`config.mk`:
```
export PLATFORM = ihp-sg13g2
export DESIGN_NAME = vga_pattern_gen_flat
export DESIGN_NICKNAME = d
export VERILOG_FILES = /design/src/rtl/vga_pattern_gen_pkg.sv /design/src/rtl/vga_pattern_gen_if.sv /design/src/rtl/vga_pattern_gen_box_mover.sv /design/src/rtl/vga_pattern_gen.sv /design/src/flat_wrapper.sv
export SDC_FILE = /design/constraint.sdc
export NUM_CORES = 1
export LEC_CHECK = 0
export BUFFER_PORTS_ARGS = -buffer_cell sg13g2_buf_1
export CORE_ASPECT_RATIO = 0.5
export CORE_MARGIN = 17
export CORE_UTILIZATION = 25
export DETAILED_ROUTE_END_ITERATION = 8
export PLACE_DENSITY_LB_ADDON = 0.1
export SLEW_MARGIN = 25
export SYNTH_ARGS = -nofsm -noshare
export SYNTH_HDL_FRONTEND = slang
export SYNTH_HIERARCHICAL = 1
export SYNTH_SLANG_ARGS = --single-unit
```
`constraint.sdc`:
```
create_clock -name PIXEL_CLK -period 3.9 [get_ports PIXEL_CLK]
set_clock_uncertainty 0.1 [all_clocks]
set_input_delay 0.39 -clock PIXEL_CLK [delete_from_list [all_inputs] [get_ports PIXEL_CLK]]
set_output_delay 0.39 -clock PIXEL_CLK [all_outputs]
set_load 0.1 [all_outputs]
```
`src/rtl/vga_pattern_gen_pkg.sv`:
```
// Shared types, colour constants and the per-axis bounce rule for the VGA pattern stage.
package vga_pattern_pkg;

    typedef enum logic [1:0] {
        MODE_BARS  = 2'd0,
        MODE_CHECK = 2'd1,
        MODE_BOX   = 2'd2,
        MODE_NOISE = 2'd3
    } mode_t;

    // RGB332 packed as {R[2:0], G[2:0], B[1:0]}
    localparam logic [7:0] BLACK   = 8'h00;
    localparam logic [7:0] WHITE   = 8'hFF;
    localparam logic [7:0] YELLOW  = 8'hFC;
    localparam logic [7:0] DIMBLUE = 8'h01;

    typedef struct packed {
        logic        dir;   // 1 = moving towards larger coordinates
        logic [12:0] pos;
    } axis_t;

    typedef struct packed {
        logic       valid;
        logic [2:0] idx;
        logic       chk;
        logic       hit;
        logic       rnd;
        logic       hs;
        logic       vs;
    } stage1_t;

    // Clamp at the limits instead of wrapping; direction flips only once the step would overshoot.
    function automatic axis_t bounce(input axis_t cur, input logic [12:0] lim, input logic [12:0] step);
        axis_t       res;
        logic [13:0] nxt;
        res = cur;
        nxt = {1'b0, cur.pos} + {1'b0, step};
        if (cur.dir) begin
            if (nxt > {1'b0, lim}) begin
                res.pos = lim;
                res.dir = 1'b0;
            end else begin
                res.pos = nxt[12:0];
            end
        end else begin
            if (cur.pos < step) begin
                res.pos = '0;
                res.dir = 1'b1;
            end else begin
                res.pos = cur.pos - step;
            end
        end
        return res;
    endfunction

endpackage

```
`src/rtl/vga_pattern_gen_if.sv`:
```
// Pixel-stream bundle between vga_sync/test logic (master) and the pattern stage (slave).
interface vga_pattern_gen_if;
    logic [12:0] locX;
    logic [12:0] locY;
    logic        in_image;
    logic        sync_h_in;
    logic        sync_v_in;
    logic [1:0]  mode;
    logic        rnd_bit;
    logic [2:0]  vgaRed;
    logic [2:0]  vgaGreen;
    logic [1:0]  vgaBlue;
    logic        Hsync;
    logic        Vsync;
    logic        frame_tick;

    modport master (
        output locX, locY, in_image, sync_h_in, sync_v_in, mode, rnd_bit,
        input  vgaRed, vgaGreen, vgaBlue, Hsync, Vsync, frame_tick
    );

    modport slave (
        input  locX, locY, in_image, sync_h_in, sync_v_in, mode, rnd_bit,
        output vgaRed, vgaGreen, vgaBlue, Hsync, Vsync, frame_tick
    );
endinterface

```
`src/rtl/vga_pattern_gen_box_mover.sv`:
```
// Bouncing-box position and direction for both axes, advanced once per frame start.
module vga_box_mover
    import vga_pattern_pkg::*;
#(
    parameter int unsigned H_ACTIVE = 640,
    parameter int unsigned V_ACTIVE = 480,
    parameter int unsigned BOX_SIZE = 32,
    parameter int unsigned STEP     = 2
) (
    input  logic        PIXEL_CLK,
    input  logic        RST_IN,
    input  logic        step_en,
    output logic [12:0] box_x,
    output logic [12:0] box_y
);

    localparam logic [12:0] LIM_X  = 13'(H_ACTIVE - BOX_SIZE);
    localparam logic [12:0] LIM_Y  = 13'(V_ACTIVE - BOX_SIZE);
    localparam logic [12:0] STEP_W = 13'(STEP);
    localparam axis_t       AXIS_RESET = '{dir: 1'b1, pos: 13'd0};

    axis_t x_q;
    axis_t y_q;

    always_ff @(posedge PIXEL_CLK or posedge RST_IN) begin
        if (RST_IN) begin
            x_q <= AXIS_RESET;
            y_q <= AXIS_RESET;
        end else if (step_en) begin
            x_q <= bounce(x_q, LIM_X, STEP_W);
            y_q <= bounce(y_q, LIM_Y, STEP_W);
        end
    end

    assign box_x = x_q.pos;
    assign box_y = y_q.pos;

endmodule

```
`src/rtl/vga_pattern_gen.sv`:
```
// Test-pattern colour stage: frame-start detect, mode latch, 2-stage colour pipeline, sync re-alignment.
module vga_pattern_gen
    import vga_pattern_pkg::*;
#(
    parameter int unsigned H_ACTIVE        = 640,
    parameter int unsigned V_ACTIVE        = 480,
    parameter int unsigned BOX_SIZE        = 32,
    parameter int unsigned STEP            = 2,
    parameter int unsigned BAR_SHIFT       = 6,
    parameter int unsigned CHK_SHIFT       = 4,
    parameter bit          SYNC_ACTIVE_LOW = 1'b1
) (
    input  logic              PIXEL_CLK,
    input  logic              RST_IN,
    vga_pattern_gen_if.slave  vga
);

    localparam logic SYNC_IDLE = SYNC_ACTIVE_LOW;

    logic        v_d;
    logic        frame_start;
    mode_t       mode_q;
    logic [7:0]  frame_cnt;
    logic [12:0] box_x;
    logic [12:0] box_y;
    stage1_t     s1_d;
    stage1_t     s1_q;
    logic [7:0]  colour;
    logic [7:0]  rgb_q;
    logic        hs_q;
    logic        vs_q;

    // XOR with the idle level turns either polarity into an active-high flag
    assign frame_start    = (vga.sync_v_in ^ SYNC_IDLE) & ~(v_d ^ SYNC_IDLE);
    assign vga.frame_tick = frame_start & ~RST_IN;

    always_ff @(posedge PIXEL_CLK or posedge RST_IN) begin
        if (RST_IN) begin
            v_d       <= SYNC_IDLE;
            mode_q    <= MODE_BARS;
            frame_cnt <= '0;
        end else begin
            v_d <= vga.sync_v_in;
            if (frame_start) begin
                mode_q    <= mode_t'(vga.mode);
                frame_cnt <= frame_cnt + 8'd1;
            end
        end
    end

    vga_box_mover #(
        .H_ACTIVE (H_ACTIVE),
        .V_ACTIVE (V_ACTIVE),
        .BOX_SIZE (BOX_SIZE),
        .STEP     (STEP)
    ) u_box_mover (
        .PIXEL_CLK (PIXEL_CLK),
        .RST_IN    (RST_IN),
        .step_en   (frame_start),
        .box_x     (box_x),
        .box_y     (box_y)
    );

    always_comb begin
        logic [12:0] chk_sum;
        logic        hit_x;
        logic        hit_y;
        chk_sum = vga.locX + {5'd0, frame_cnt};
        hit_x   = ({1'b0, box_x} <= {1'b0, vga.locX}) &&
                  ({1'b0, vga.locX} < ({1'b0, box_x} + 14'(BOX_SIZE)));
        hit_y   = ({1'b0, box_y} <= {1'b0, vga.locY}) &&
                  ({1'b0, vga.locY} < ({1'b0, box_y} + 14'(BOX_SIZE)));
        s1_d       = '0;
        s1_d.valid = vga.in_image;
        s1_d.idx   = vga.locX[BAR_SHIFT +: 3];
        s1_d.chk   = chk_sum[CHK_SHIFT] ^ vga.locY[CHK_SHIFT];
        s1_d.hit   = hit_x & hit_y;
        s1_d.rnd   = vga.rnd_bit;
        s1_d.hs    = vga.sync_h_in;
        s1_d.vs    = vga.sync_v_in;
    end

    always_ff @(posedge PIXEL_CLK or posedge RST_IN) begin
        if (RST_IN) begin
            s1_q    <= '0;
            s1_q.hs <= SYNC_IDLE;
            s1_q.vs <= SYNC_IDLE;
        end else begin
            s1_q <= s1_d;
        end
    end

    always_comb begin
        colour = BLACK;
        if (s1_q.valid) begin
            case (mode_q)
                MODE_BARS:  colour = {{3{s1_q.idx[2]}}, {3{s1_q.idx[1]}}, {2{s1_q.idx[0]}}};
                MODE_CHECK: colour = s1_q.chk ? WHITE : BLACK;
                MODE_BOX:   colour = s1_q.hit ? YELLOW : DIMBLUE;
                MODE_NOISE: colour = {{3{s1_q.rnd}}, {3{s1_q.rnd}}, {2{s1_q.rnd}}};
                default:    colour = BLACK;
            endcase
        end
    end

    always_ff @(posedge PIXEL_CLK or posedge RST_IN) begin
        if (RST_IN) begin
            rgb_q <= BLACK;
            hs_q  <= SYNC_IDLE;
            vs_q  <= SYNC_IDLE;
        end else begin
            rgb_q <= colour;
            hs_q  <= s1_q.hs;
            vs_q  <= s1_q.vs;
        end
    end

    assign vga.vgaRed   = rgb_q[7:5];
    assign vga.vgaGreen = rgb_q[4:2];
    assign vga.vgaBlue  = rgb_q[1:0];
    assign vga.Hsync    = hs_q;
    assign vga.Vsync    = vs_q;

endmodule

```
`src/flat_wrapper.sv`:
```
// flat-port wrapper written by rule: the top's interface ports become plain ports
module vga_pattern_gen_flat import vga_pattern_pkg::*;
#(
    parameter int unsigned H_ACTIVE        = 640,
    parameter int unsigned V_ACTIVE        = 480,
    parameter int unsigned BOX_SIZE        = 32,
    parameter int unsigned STEP            = 2,
    parameter int unsigned BAR_SHIFT       = 6,
    parameter int unsigned CHK_SHIFT       = 4,
    parameter bit          SYNC_ACTIVE_LOW = 1'b1
)
  (PIXEL_CLK, RST_IN, vga_locX, vga_locY, vga_in_image, vga_sync_h_in, vga_sync_v_in, vga_mode, vga_rnd_bit, vga_vgaRed, vga_vgaGreen, vga_vgaBlue, vga_Hsync, vga_Vsync, vga_frame_tick);
  vga_pattern_gen_if vga_i ();
  input  logic PIXEL_CLK;
  input  logic RST_IN;
  input wire logic [$bits(vga_i.locX)-1:0] vga_locX;
  input wire logic [$bits(vga_i.locY)-1:0] vga_locY;
  input wire logic [$bits(vga_i.in_image)-1:0] vga_in_image;
  input wire logic [$bits(vga_i.sync_h_in)-1:0] vga_sync_h_in;
  input wire logic [$bits(vga_i.sync_v_in)-1:0] vga_sync_v_in;
  input wire logic [$bits(vga_i.mode)-1:0] vga_mode;
  input wire logic [$bits(vga_i.rnd_bit)-1:0] vga_rnd_bit;
  output wire logic [$bits(vga_i.vgaRed)-1:0] vga_vgaRed;
  output wire logic [$bits(vga_i.vgaGreen)-1:0] vga_vgaGreen;
  output wire logic [$bits(vga_i.vgaBlue)-1:0] vga_vgaBlue;
  output wire logic [$bits(vga_i.Hsync)-1:0] vga_Hsync;
  output wire logic [$bits(vga_i.Vsync)-1:0] vga_Vsync;
  output wire logic [$bits(vga_i.frame_tick)-1:0] vga_frame_tick;
  assign vga_i.locX = vga_locX;
  assign vga_i.locY = vga_locY;
  assign vga_i.in_image = vga_in_image;
  assign vga_i.sync_h_in = vga_sync_h_in;
  assign vga_i.sync_v_in = vga_sync_v_in;
  assign vga_i.mode = vga_mode;
  assign vga_i.rnd_bit = vga_rnd_bit;
  assign vga_vgaRed = vga_i.vgaRed;
  assign vga_vgaGreen = vga_i.vgaGreen;
  assign vga_vgaBlue = vga_i.vgaBlue;
  assign vga_Hsync = vga_i.Hsync;
  assign vga_Vsync = vga_i.Vsync;
  assign vga_frame_tick = vga_i.frame_tick;
  vga_pattern_gen #(.H_ACTIVE(H_ACTIVE), .V_ACTIVE(V_ACTIVE), .BOX_SIZE(BOX_SIZE), .STEP(STEP), .BAR_SHIFT(BAR_SHIFT), .CHK_SHIFT(CHK_SHIFT), .SYNC_ACTIVE_LOW(SYNC_ACTIVE_LOW)) u_core (.PIXEL_CLK(PIXEL_CLK), .RST_IN(RST_IN), .vga(vga_i));
endmodule
```
Word level (Yosys, flattened, before mapping)
Cells that the tools add are included.
{"block": "totals", "reg_bits": 57, "in_bits": 34, "elab_cells": 58}
{"block": "op_classes", "addsub": 8, "n_lt_le_gt_ge": 8, "n_eq_ne": 3, "n_mux": 14, "bitwise_logic": 6, "n_reduce_logical": 3}
{"cell": "two-way mux 13 bit", "n": 4}
{"cell": "case mux 8 bit (4 select lines)", "n": 1}
{"cell": "adder 13 x 2 -> 14 bit, second input constant", "n": 2}
{"cell": "adder 13 x 6 -> 14 bit, second input constant", "n": 2}
{"cell": "< comparator 13 x 14 -> 1 bit", "n": 2}
{"cell": "two-way mux 14 bit", "n": 2}
{"cell": "<= comparator 13 bit", "n": 2}
{"cell": "< comparator 13 x 2 -> 1 bit, second input constant", "n": 2}
{"cell": "subtractor 13 x 2 -> 13 bit, second input constant", "n": 2}
{"cell": "two-way mux 8 bit", "n": 3}
{"cell": "> comparator 14 x 10 -> 1 bit, second input constant", "n": 1}
{"cell": "> comparator 14 x 9 -> 1 bit, second input constant", "n": 1}
{"cell": "adder 8 x 1 -> 8 bit, second input constant", "n": 1}
{"cell": "adder 5 bit", "n": 1}
{"cell": "== test 2 bit, second input constant", "n": 2}
{"cell": "two-way mux 1 bit", "n": 4}
{"cell": "bitwise AND 1 bit", "n": 3}
{"cell": "== test 2 x 1 -> 1 bit, second input constant", "n": 1}
{"cell": "logical AND 1 bit", "n": 2}
{"cell": "zero test 2 bit", "n": 1}
{"cell": "inverter 1 bit", "n": 2}
{"cell": "XOR 1 bit", "n": 1}

Logic depth before layout (Yosys ltp)
Gate-level depths: netlist of run 1.
{"block": "logic_depth", "depth_word": 4, "mapped_depth": 10}

Cells and area by module
The synthesis of run 1 kept the hierarchy.
{"mod": "vga_pattern_gen", "instances": 1, "cells_each": 297, "area_per_inst_um2": 3630.3}
{"mod": "vga_box_mover", "instances": 1, "cells_each": 263, "area_per_inst_um2": 3545.1}

Worst setup path before layout of run 1
OpenSTA, ideal clock, no wires.
{"block": "synth_timing", "path_kind": "input to output", "from": "input port vga_sync_v_in", "to": "output port vga_frame_tick", "t_arrival_ps": 1328, "required_ps": 3410, "setup_slack_ps": 2082, "path_stages": 1, "path_buffers": 0, "cell_sequence": "nor3_1"}
{"block": "synth_via", "elab_chain_cells": 3}
{"item": "start: declaration", "line": "flat_wrapper.sv:20", "source": "input wire logic [$bits(vga_i.sync_v_in)-1:0] vga_sync_v_in;"}
{"item": "inverter 1 bit (no source line)"}
{"item": "bitwise AND 1 bit", "line": "vga_pattern_gen.sv:34", "source": "assign frame_start = (vga.sync_v_in ^ SYNC_IDLE) & ~(v_d ^ SYNC_IDLE);"}
{"item": "bitwise AND 1 bit", "line": "vga_pattern_gen.sv:35", "source": "assign vga.frame_tick = frame_start & ~RST_IN;"}
{"item": "end: declaration", "line": "flat_wrapper.sv:28", "source": "output wire logic [$bits(vga_i.frame_tick)-1:0] vga_frame_tick;"}
Every way passes these cells.

==> results of run 1 <==
## sequential cells by signal (all words and copies together), names as in the netlist
register and flops:
u_core/mode_q 2, u_core/rgb_q 4, u_core/s1_q 9, u_core/vga.Vsync 1
u_core/frame_cnt 5, u_core/u_box_mover/box_x 12, u_core/vga.Hsync 1, u_core/u_box_mover/x_q 1
u_core/u_box_mover/box_y 12, u_core/u_box_mover/y_q 1
## cells in the final DEF, fill, tap and decap left out, drive strengths merged, types with 9 or more instances in the layout
cell / Yosys / final
buf: 42 / 90
o21ai: 62 / 62
nand2: 49 / 49
dfrbpq: 48 / 48
nor2: 43 / 43
inv: 41 / 41
a21oi: 38 / 38
nand2b: 34 / 34
nor2b: 27 / 27
nand3: 26 / 26
nand4: 26 / 26
nor3: 21 / 21
nor4: 18 / 18
a22oi: 14 / 14
a21o: 11 / 11
a221oi: 10 / 10
xnor2: 9 / 9
and2: 9 / 9
## how the worst min path moves through the flow
stage | slack [ps] | cells past startpoint | endpoint
final | 90 | 0 | u_core/vga.Hsync
after global routing | 100 | 0 | u_core/vga.Hsync
after CTS | 90 | 0 | u_core/vga.Hsync
after detailed placement | 90 | 0 | u_core/vga.Hsync
after global placement | 80 | 0 | u_core/vga.Hsync
after floorplan | 80 | 0 | u_core/vga.Hsync
## logic make-up (layout without fill, tap and decap cells)
family	count (synthesis)	in the layout	share of synthesized area
xor gates and xnor gates	16	16	0.0324
AOI/OAI and AO/OA	135	135	0.187
DFF	48	48	0.328
and+or+nand+nor	275	275	0.358
buffers and inverters	83	131	0.0882
other	1	2	0.00101
muxes	2	2	0.00506
## routing by layer
layer / up-vias / track usage / share of wire
Metal1: 2082 / - / -
Metal3: 35 / 0.0905 / 0.49
Metal4: 0 / 0 / 0.0066
Metal2: 1810 / 0.118 / 0.50
Metal5: - / 0 / 0
## power by group
part | internal, mW | switching (mW)
combinational | 0.222 | 0.363
clock | 0.170 | 0.134
sequential | 0.805 | 0.0847
## layout make-up
| cell class | instances | share of cell area |
|---|---|---|
| Timing Repair Buffer | 81 | 0.0776 |
| Tie cell | 2 | 0.00192 |
| Multi-Input combinational cell | 428 | 0.552 |
| Inverter | 41 | 0.0295 |
| Sequential cell | 48 | 0.310 |
| Clock buffer | 9 | 0.0280 |
==> results, run 1 <==
- By area the synthesized netlist is led by sg13g2_dfrbpq_1, sg13g2_o21ai_1, sg13g2_nand2_1.
- In the final timing run, aggregate negative setup slack is 0 ps.
- The number of placement rows is 31.
- The net total in the final layout is 645.
- The max-fanout violation count was 0.
- The total of buffers placed on input and output ports is 44.
- The largest individual stage delay along the critical path comes from the cell sg13g2_nor4_1.
- The post-placement worst setup slack is 1870 ps.
- Of the available clock period, the critical path in the final layout requires 0.469.
- For the pin with the worst max-slew slack, the measured transition is roughly 430 ps.
- Summed over all instances, the cell type with the most area after synthesis is sg13g2_dfrbpq_1.
- The filler cells instantiated in the layout total 1990.
- Entering global routing, the biggest net connects 9 pins.
- The category of the most critical setup path is primary input to flip-flop.
- STA classifies the critical path endpoint as a flip-flop.
- The register-to-register setup slack is 2110 ps.
- The capture instance of the worst register-to-register path is u_core/s1_q[3].
- Along the worst path, the maximum fanout reaches 5.
- The count of cells along the worst register-to-register path is 9.
- The final hold violation count came to 0.
- The family with the most delay on the worst path is simple AND/OR/NAND/NOR gates.
- The number of synthesized register bits is 48.
- The final standard cell utilization of the core is 0.270.
- The initial antenna violation count came to 0.
- TritonCTS created 9 clock buffers.
- The arrival time of the worst setup path is 1770 ps.
- The combined flip-flop and latch cell area is 2350 sq um.
- The remaining number of nets flagged by the antenna check after routing is 0.
- The number of buffer and inverter stages on the critical path is 1.
- The cell count after synthesis came out at 560.
- Counting buffers and inverters, the worst setup path is 9 cells deep.
- The number of DRC markers after the initial detailed-route iteration is 238.
- The beginning of the worst register-to-register path is u_core/u_box_mover/box_y[6].
- The max-slew violation count came to 0.
- The most common cell in the synthesized netlist is sg13g2_o21ai_1.
- The maximum buffer depth of the clock tree is 2.
- The post-route Metal2 wirelength is 8050 um.
- For this configuration, the core starts out at a cell density of 0.256.
- The sum of Metal3 wire segment lengths after detailed routing is 7800 um.
- The normalized max-slew margin is 0.829.
- The share of synthesized area in the top cell type comes to 0.328.
- For this run, the total global-route usage over all layers was measured as 0.0514.
- Dividing the detail-routed via count by the number of cells gives 6.45.
- The I/O pin count is 45.
- The clock-pin slew on the worst setup and hold paths is 30 ps.
- Overall power consumption after layout is estimated at 1.78 mW.
- Once layout is complete, the cells apart from fillers number 609.
- The die boundary height is 154 um.
- The leakage component of the power is about 1300 nW.
- The number of global-route vias before repair was approximately 4.0k.
- Relative to the synthesized area, the layout overhead comes to 5.54%.
- Once placement completed, the tool counted placed cells totaling 600.
- The fraction of final layout cells sized beyond drive strength 1 is 0.0328.
- At the worst endpoint, the required time is between 3000 and 4000 ps.
- STA classifies the critical path startpoint as a primary input.
- The final wirelength is 16000 um.
- The number of gates resized after cts is 0.
- Static timing analysis puts the maximum clock frequency at 0.547 GHz.
- The repair_antennas step left the layout with diodes totalling 0.
- The Yosys step of the flow raised 5 warnings.
- The class of the worst hold path is flip-flop to flip-flop.
- Across the placement rows, the number of tap cells is 0.
- The startpoint identified for the worst hold timing path is u_core/s1_q[1].
- The post-synthesis instance area is 7180 sq um.
- The multi-input combinational cells in the finished layout cover a total of between 4000 and 5000 sq um.
- The peak supply drop is between 0.002 and 0.003 V.
- After detailed routing, the average wire length per cell comes to 26.2 um.
- The die footprint is 42100 sq um.
- The finished cells cover ~7600 sq um.
- The shortest period the worst path allows is approximately 1800 ps.
- The width of the die is approximately 270 um.
- The post-CTS setup buffer count is 0.
- The Metal4 wire length is 106 um.
- The hold slack is 91.7 ps.
- In this run, post-CTS hold repair placed 0 buffers.
- The total congestion overflow is 0.
- In this run the worst setup path begins at vga_locX[10].
- The first-pass GRT wire length is 25800 um.
- Setup repair after global routing left no endpoint under its margin.
- The critical path goes through buf_1, nor2b_1, nor4_1, nand4_1, nor4_1, nand3_1, o21ai_1, nand4_1, nor4_2.
- The commonest cells after synthesis are sg13g2_o21ai_1, sg13g2_nand2_1, sg13g2_dfrbpq_1.
- The via total after detailed routing is just under 4k.
- The floorplan core area is 28000 sq um.
- For this run, design rule violations remaining after detail routing come to 0.
- The biggest cell delay along the critical path is 240 ps.
- The most frequently used flop master after synthesis is sg13g2_dfrbpq_1.
- The placed instances occupy a cell area of 7360 sq um.
- The run finished with clean final reports.
- The master cell of the clock root buffer is sg13g2_buf_8.
- Setup violations remaining at the end of the flow were counted as 0.
- The clock tree synthesis step divided the H-tree into 3 levels.
- The final worst-path setup slack is 2070 ps.
- In this run the worst setup path terminates at u_core/s1_q[3].
- For this design the ratio of total power to cell area is roughly 230 nW/um^2.
- The wire-length estimate of the detail-placed layout is 12700 um.
- The post-synthesis area per instance is 12.8 sq um.
- Clock latency on the worst-skew pair, taken at its later pin, is 180 ps.
- The max-cap violation count is 0.
- The last weighted congestion value of the routability-driven placer is 0.480.
- The length of the first detailed-routing pass in iterations is 4.
- The TritonCTS clock tree is built.
- The number of different library cells used by synthesis comes to 34.
- Clock tree synthesis found a total of 48 sinks.
- Of the synthesized area, sequential elements account for 0.328.
Power figures use the tool's default switching activity.
==> inputs of run 2 (changes only) <==
Clock period 3.9 ns to 1.6 ns, I/O delays scaled along.
==> results, run 2 (synthesis results as in run 1) <==
- Run status: finished, final reports clean (unchanged).
- The I/O pin count is 45 (unchanged).
- Setup repair after global routing missed its margin: true (was false).
- The combinational share of power came to 0.358 (was 0.328).
- The cell depth of the worst setup path came to 10 (was 9).
- The shortest period the worst path allows is about 1600 ps.
- The final worst-path setup slack is 30.1 ps (was 2070 ps).
- The net total in the final layout is 716 (was 645).
- The total half-perimeter wirelength after legalization and detailed placement was 13400 um (was 12700 um).
- The width of the die is 274 um (unchanged).
- The net switching component of the power is 1.46 mW (was 0.582 mW).
- The startpoint of the worst setup timing path is u_core/u_box_mover/box_y[2] (was vga_locX[10]).
- The initial standard-cell utilization of the core is 0.256 (unchanged).
- The max-cap violation count is 0 (unchanged).
- The all-layer global routing usage is 0.0540 (was 0.0514).
- The class of the worst hold path is primary input to flip-flop (was flip-flop to flip-flop).
- The type of element capturing the critical path is a flip-flop (unchanged).
- The peak supply drop is 0.00781 V (was 0.00274 V).
- The number of cells on the worst hold path is 2 (was 0).
- The number of placement rows is 31 (unchanged).
- The die footprint is 42100 sq um (unchanged).
- The required time of the critical path came to 1550 ps (was 3840 ps).
- The arrival time of the worst setup path is 1520 ps (was 1770 ps).
- Worst path cell trace: nand2b_1, nand4_1, nor3_2, o21ai_1, a221oi_1, buf_1, nor4_2, o21ai_1, buf_2, nor4_2 (was buf_1, nor2b_1, nor4_1, nand4_1, nor4_1, nand3_1, o21ai_1, nand4_1, nor4_2).
- The last weighted congestion value of the routability-driven placer came to 0.480 (about the same).
- The biggest fanout along the worst timing path came to 3 (was 5).
- The post-route Metal2 wirelength is 8480 um (was 8050 um).
- The internal power contribution is 3.03 mW (was 1.20 mW).
- The max-fanout violation count is 0 (unchanged).
- The number of global-route vias before repair is 4315 (was 4045).
- The remaining number of nets flagged by the antenna check after routing is 0 (unchanged).
- The clock-pin slew on the worst setup and hold paths is 30 ps (about the same).
- The antenna diode count was 0 (unchanged).
- The Metal4 wire length is 193 um (was 106 um).
- The post-synthesis to final-layout area growth came to 14.6% (was 5.54%).
- The length of the first detailed-routing pass in iterations is 5 (was 4).
- The die boundary height came to 154 um (unchanged).
- The final wirelength is 16600 um (was 16000 um).
- The number of buffer and inverter stages on the critical path is 2 (was 1).
- The family with the most delay on the worst path is simple AND/OR/NAND/NOR gates (unchanged).
- The normalized max-slew margin is 0.830 (was 0.829).
- The final standard cell utilization of the core is 0.294 (was 0.270).
- The final-report setup violation count is 0 (unchanged).
- The capture point of the worst path is u_core/s1_q[3] (unchanged).
- The top layer used by detailed routing is Metal4 (unchanged).
- The fraction of final layout cells sized beyond drive strength 1 is 0.0647 (was 0.0328).
- The category of the most critical setup path is flip-flop to flip-flop (was primary input to flip-flop).
- The most common library cell in the layout ignoring fill and taps was sg13g2_buf_1 (unchanged).
- The sort of element at the start of the critical path is a flip-flop (was primary input).
- The post-detailed-route via-to-cell ratio is 6.04 (was 6.45).
- The TritonCTS clock tree is built (unchanged).
- The slowest cell on the critical path is sg13g2_nand4_1 (was sg13g2_nor4_1).
- The source of the worst hold timing path was vga_sync_v_in (was u_core/s1_q[1]).
- The share of power burned in registers was 0.478 (was 0.500).
- The total power is 4.49 mW (was 1.78 mW).
- The number of H-tree branching levels came to 3 (unchanged).
- The net switching fraction of the power is 0.326 (was 0.327).
- The power per cell area is 547 nW/um^2 (was 235 nW/um^2).
- The post-placement worst setup slack is -147 ps (was 1870 ps).
- The total of buffers placed on input and output ports is 44 (unchanged).
- The clock network fraction of design power is 0.165 (was 0.172).
- The initial antenna violation count is 0 (unchanged).
- Derived from the worst setup path, the maximum achievable clock frequency is around 0.64 GHz.
- The largest net degree at the start of global routing is 9 (unchanged).
- The share of the clock period used by the worst path is 0.981.
- The register-to-register setup slack is 30 ps (was 2110 ps).
- The beginning of the worst register-to-register path is u_core/u_box_mover/box_y[2] (was u_core/u_box_mover/box_y[6]).
- The well-tap cell count is 0 (unchanged).
- The worst-skew pair later-pin latency is 170 ps (was 180 ps).
- The wire length per cell is 24.3 um (was 26.2 um).
- The floorplan core area came to 28000 sq um (unchanged).
- The first-pass GRT wire length is 27100 um (was 25800 um).
- The final hold violation count is 0 (unchanged).
- The number of DRC markers after the initial detailed-route iteration was 234 (was 238).
- The number of filler instances in the final layout is 1971 (was 1990).
- The total congestion overflow was 0 (unchanged).
- The number of buffers inserted during clock tree synthesis is 9 (unchanged).
- The transition time of the tightest slew-check pin is 425 ps (was 428 ps).
- The max-slew violation count is 0 (unchanged).
- The leakage component of the power was 1250 nW (was 1290 nW).
- The count of cells along the worst register-to-register path is 10 (was 9).
- The sum of Metal3 wire segment lengths after detailed routing was 7880 um (was 7800 um).
- The sink count of the clock tree is 48 (unchanged).
- Top library cells by usage in the layout, fill and taps aside: sg13g2_buf_1, sg13g2_o21ai_1, sg13g2_nand2_1 (unchanged).
- The via total after detailed routing was 4107 (was 3927).
- The maximum buffer depth of the clock tree came to 2 (unchanged).
- The DRC violations left is 0 (unchanged).
- The capture instance of the worst register-to-register path was u_core/s1_q[3] (unchanged).
- The biggest cell delay along the critical path is 220 ps (was 240 ps).
- The master cell of the clock root buffer is sg13g2_buf_8 (unchanged).
-- run 2: cell count changes in the layout (fill, tap and decap cells not counted), sizes merged --
| cell | previous run | this run |
|---|---|---|
| buf | 90 | 158 |
| dlygate4sd3 | 0 | 3 |
-- run 2: routing by layer --
layer | vias up | global-route usage
Metal4 | 0 | 0
Metal5 | - | 0
Metal3 | 48 | 0.0934
Metal1 | 2227 | -
Metal2 | 1832 | 0.126
-- run 2: through the flow --
step | cell area, sq um | instances | hold slack (ps) | TNS, ps
floorplan | 7180 | 561 | 83.6 | 0
global placement | 7820 | 661 | 84.5 | -133
detailed placement | 7820 | 661 | 88.7 | -147
CTS | 8150 | 675 | 4.04 | 0
global route | 8220 | 680 | 10.4 | -136
finish | 8220 | 680 | 19.1 | 0
-- run 2: final cells by class --
class | instances | area (sq um) | share of cell area
clock buffers | 9 | 212 | 0.0258
inverters | 41 | 223 | 0.0271
multi-input cells | 428 | 4250 | 0.517
flip-flops and latches | 48 | 2360 | 0.287
tie cells | 2 | 14.5 | 0.00177
repair buffers | 152 | 1160 | 0.142
-- run 2: what timing repair did --
| item | CTS | global route |
|---|---|---|
| hold buffers | 3 | 0 |
| pin swaps | 11 | 7 |
| gates resized for setup | 12 | 4 |
| setup endpoints to repair | 2 | 6 |
| cloned | 0 | 0 |
| setup buffers | 3 | 5 |
| hold endpoints to repair | 3 | 0 |
-- run 2: worst min path at each step --
| stage | end | slack (ps) |
|---|---|---|
| 6_report | u_core/s1_q[0] | 20 |
| 5_1_grt | u_core/s1_q[0] | 10 |
| 4_1_cts | u_core/s1_q[0] | 4 |
| 3_5_place_dp | u_core/vga.Hsync | 90 |
| 3_3_place_gp | u_core/vga.Hsync | 80 |
| 2_1_floorplan | u_core/vga.Hsync | 80 |
-- run 2: power groups by stage --
| stage | Combinational (mW) | Sequential (mW) | Clock, mW |
|---|---|---|---|
| global route | 1.81 | 2.18 | 0.824 |
| detailed placement | 1.57 | 2.16 | 0 |
| floorplan | 1.13 | 2.20 | 0 |
| global placement | 1.59 | 2.16 | 0 |
| finish | 1.61 | 2.15 | 0.740 |
| CTS | 1.59 | 2.15 | 0.774 |
==> inputs of run 3 (changes only) <==
Settings changed: BUFFER_PORTS_ARGS -buffer_cell sg13g2_buf_1 to -buffer_cell sg13g2_buf_2, PLACE_DENSITY_LB_ADDON 0.1 to default.
==> results, run 3 (synthesis results as in run 1) <==
- The final hold violation count is 0 (unchanged).
- The transition time of the tightest slew-check pin is 273 ps (was 425 ps).
- The TritonCTS clock tree is built (unchanged).
- The width of the die is 274 um (unchanged).
- The biggest cell delay along the critical path came to 210 ps (was 220 ps).
- The post-synthesis to final-layout area growth is 11.0% (was 14.6%).
- The leakage component of the power is 1280 nW (was 1250 nW).
- The final wirelength is 15000 um (was 16600 um).
- The well-tap cell count came to 0 (unchanged).
- The final-report setup violation count is 0 (unchanged).
- The all-layer global routing usage is 0.0455 (was 0.0540).
- The master cell of the clock root buffer is sg13g2_buf_8 (unchanged).
- The largest net degree at the start of global routing is 9 (unchanged).
- The floorplan core area is 28000 sq um (unchanged).
- The number of buffers inserted during clock tree synthesis is 9 (unchanged).
- Run status: finished, final reports clean (unchanged).
- The antenna diode count is 0 (unchanged).
- The share of the clock period used by the worst path was 0.955 (was 0.981).
- The shortest period the worst path allows came to 1530 ps (was 1570 ps).
- The most common library cell in the layout ignoring fill and taps is sg13g2_buf_1 (unchanged).
- The via total after detailed routing is 4178 (was 4107).
- Top library cells by usage in the layout, fill and taps aside: sg13g2_buf_1, sg13g2_o21ai_1, sg13g2_nand2_1 (unchanged).
- The wire length per cell is 23.3 um (was 24.3 um).
- The first-pass GRT wire length is 23800 um (was 27100 um).
- The total half-perimeter wirelength after legalization and detailed placement is 11900 um (was 13400 um).
- The DRC violations left is 0 (unchanged).
- The total congestion overflow is 0 (unchanged).
- The total of buffers placed on input and output ports came to 44 (unchanged).
- The multi-input gate area in the final layout is 4220 sq um (was 4250 sq um).
- The die footprint is 42100 sq um (unchanged).
- The sink count of the clock tree is 48 (unchanged).
- The number of DRC markers after the initial detailed-route iteration is 332 (was 234).
- The combined flip-flop and latch cell area is 2360 sq um (about the same).
- The worst-skew pair later-pin latency is 170 ps (about the same).
- The max-cap violation count was 0 (unchanged).
- The category of the most critical setup path is flip-flop to flip-flop (unchanged).
- The remaining number of nets flagged by the antenna check after routing is 0 (unchanged).
- The number of placement rows is 31 (unchanged).
- Worst path cell trace: and2_2, a22oi_1, or3_1, nor4_2, a221oi_1, buf_1, o21ai_1, o21ai_1, nor4_2 (was nand2b_1, nand4_1, nor3_2, o21ai_1, a221oi_1, buf_1, nor4_2, o21ai_1, buf_2, nor4_2).
- The clock-pin slew on the worst setup and hold paths is 30 ps (about the same).
- The maximum buffer depth of the clock tree is 2 (unchanged).
- The I/O pin count is 45 (unchanged).
- The timing-limited maximum frequency came to 0.655 GHz (was 0.637 GHz).
- The normalized max-slew margin is 0.891 (was 0.830).
- The required time of the critical path is 1540 ps (was 1550 ps).
- The peak supply drop is 0.00469 V (was 0.00781 V).
- The number of global-route vias before repair is 4043 (was 4315).
- The fraction of final layout cells sized beyond drive strength 1 is 0.115 (was 0.0647).
- The slowest cell on the critical path was sg13g2_dfrbpq_1 (was sg13g2_nand4_1).
- The max-slew violation count came to 0 (unchanged).
- The die boundary height was 154 um (unchanged).
- The biggest fanout along the worst timing path is 4 (was 3).
- The type of element capturing the critical path is a flip-flop (unchanged).
- The total placed instance area was 7620 sq um (was 7820 sq um).
- The max-fanout violation count is 0 (unchanged).
- The sort of element at the start of the critical path is a flip-flop (unchanged).
- The final worst-path setup slack is 72.3 ps (was 30.1 ps).
- The number of filler instances in the final layout is 1941 (was 1971).
- The arrival time of the worst setup path came to 1460 ps (was 1520 ps).
- The length of the first detailed-routing pass in iterations was 5 (unchanged).
- The number of H-tree branching levels came to 3 (unchanged).
- The final design instance area without fill is 7970 sq um (was 8220 sq um).
- The post-detailed-route via-to-cell ratio is 6.51 (was 6.04).
- The setup TNS is 0 ps (unchanged).
- The last weighted congestion value of the routability-driven placer was 0.452 (was 0.480).
- The class of the worst hold path is primary input to flip-flop (unchanged).
- The power per cell area was 550 nW/um^2 (was 547 nW/um^2).
- The initial standard-cell utilization of the core was 0.256 (unchanged).
- The post-placement worst setup slack came to 49.6 ps (was -147 ps).
- The net total in the final layout is 678 (was 716).
- The initial antenna violation count is 0 (unchanged).
==> run 3: cell types whose count changed in the layout (fill, tap and decap cells not counted), moves of 2 or more <==
cell and change:
sg13g2_buf_1 -73, sg13g2_buf_2 +37, sg13g2_buf_4 -2, sg13g2_dfrbpq_1 +2, sg13g2_dfrbpq_2 -2, sg13g2_nor4_1 +2, sg13g2_nor4_2 -2
==> run 3: per-stage QoR <==
step                      hold slack [ps]  power [mW]  std cells   util
after floorplan                      83.6        3.33        561      -
final                                14.2        4.38        642  0.284
after global routing                 4.64        4.62        642  0.284
after CTS                            3.43        4.35        636  0.281
after detailed placement              103        3.62        624  0.272
after global placement                103        3.59        624  0.272
==> run 3: final cells by class <==
cell class / instances / share of cell area
sequential: 48 / 0.296
timing repair buffer: 114 / 0.118
clock buffer: 9 / 0.0267
tie: 2 / 0.00182
inverter: 41 / 0.0280
multi-input combinational: 428 / 0.530
==> run 3: worst max-delay path: cells and delay by family, from the launching register on <==
kind	cells	cell delay, ps
compound gates	4	390
buf+inv	1	100
flops	1	210
simple gates	4	580
==> run 3: per-layer routing <==
layer / global-route usage / wire, um
Metal4: 0 / 643
Metal5: 0 / 30
Metal2: 0.115 / 7870
Metal3: 0.0724 / 6450
==> run 3: timing repair <==
| action | CTS | global route |
|---|---|---|
| hold buffers | 3 | 0 |
| endpoints found under the hold margin | 3 | 0 |
| setup buffers | 0 | 6 |
| setup endpoints to repair | 0 | 1 |
| gates resized for setup | 0 | 8 |
==> run 3: where the power goes <==
| group | switching (mW) | internal, mW |
|---|---|---|
| Clock | 0.295 | 0.413 |
| Combinational | 0.896 | 0.599 |
| Sequential | 0.210 | 1.96 |
==> run 3: worst paths after layout <==
check,startpoint,endpoint,slack (ps),cells past startpoint
hold reg to reg,u_core/s1_q[1],u_core/vga.Hsync,100,0
setup / recovery,u_core/u_box_mover/box_y[6],u_core/s1_q[3],70,9
max in group asynchronous,RST_IN,u_core/u_box_mover/box_y[2],790,3
hold / removal,vga_sync_v_in,u_core/s1_q[0],10,2
min in group asynchronous,RST_IN,u_core/s1_q[6],290,2
setup reg to reg,u_core/u_box_mover/box_y[6],u_core/s1_q[3],70,9
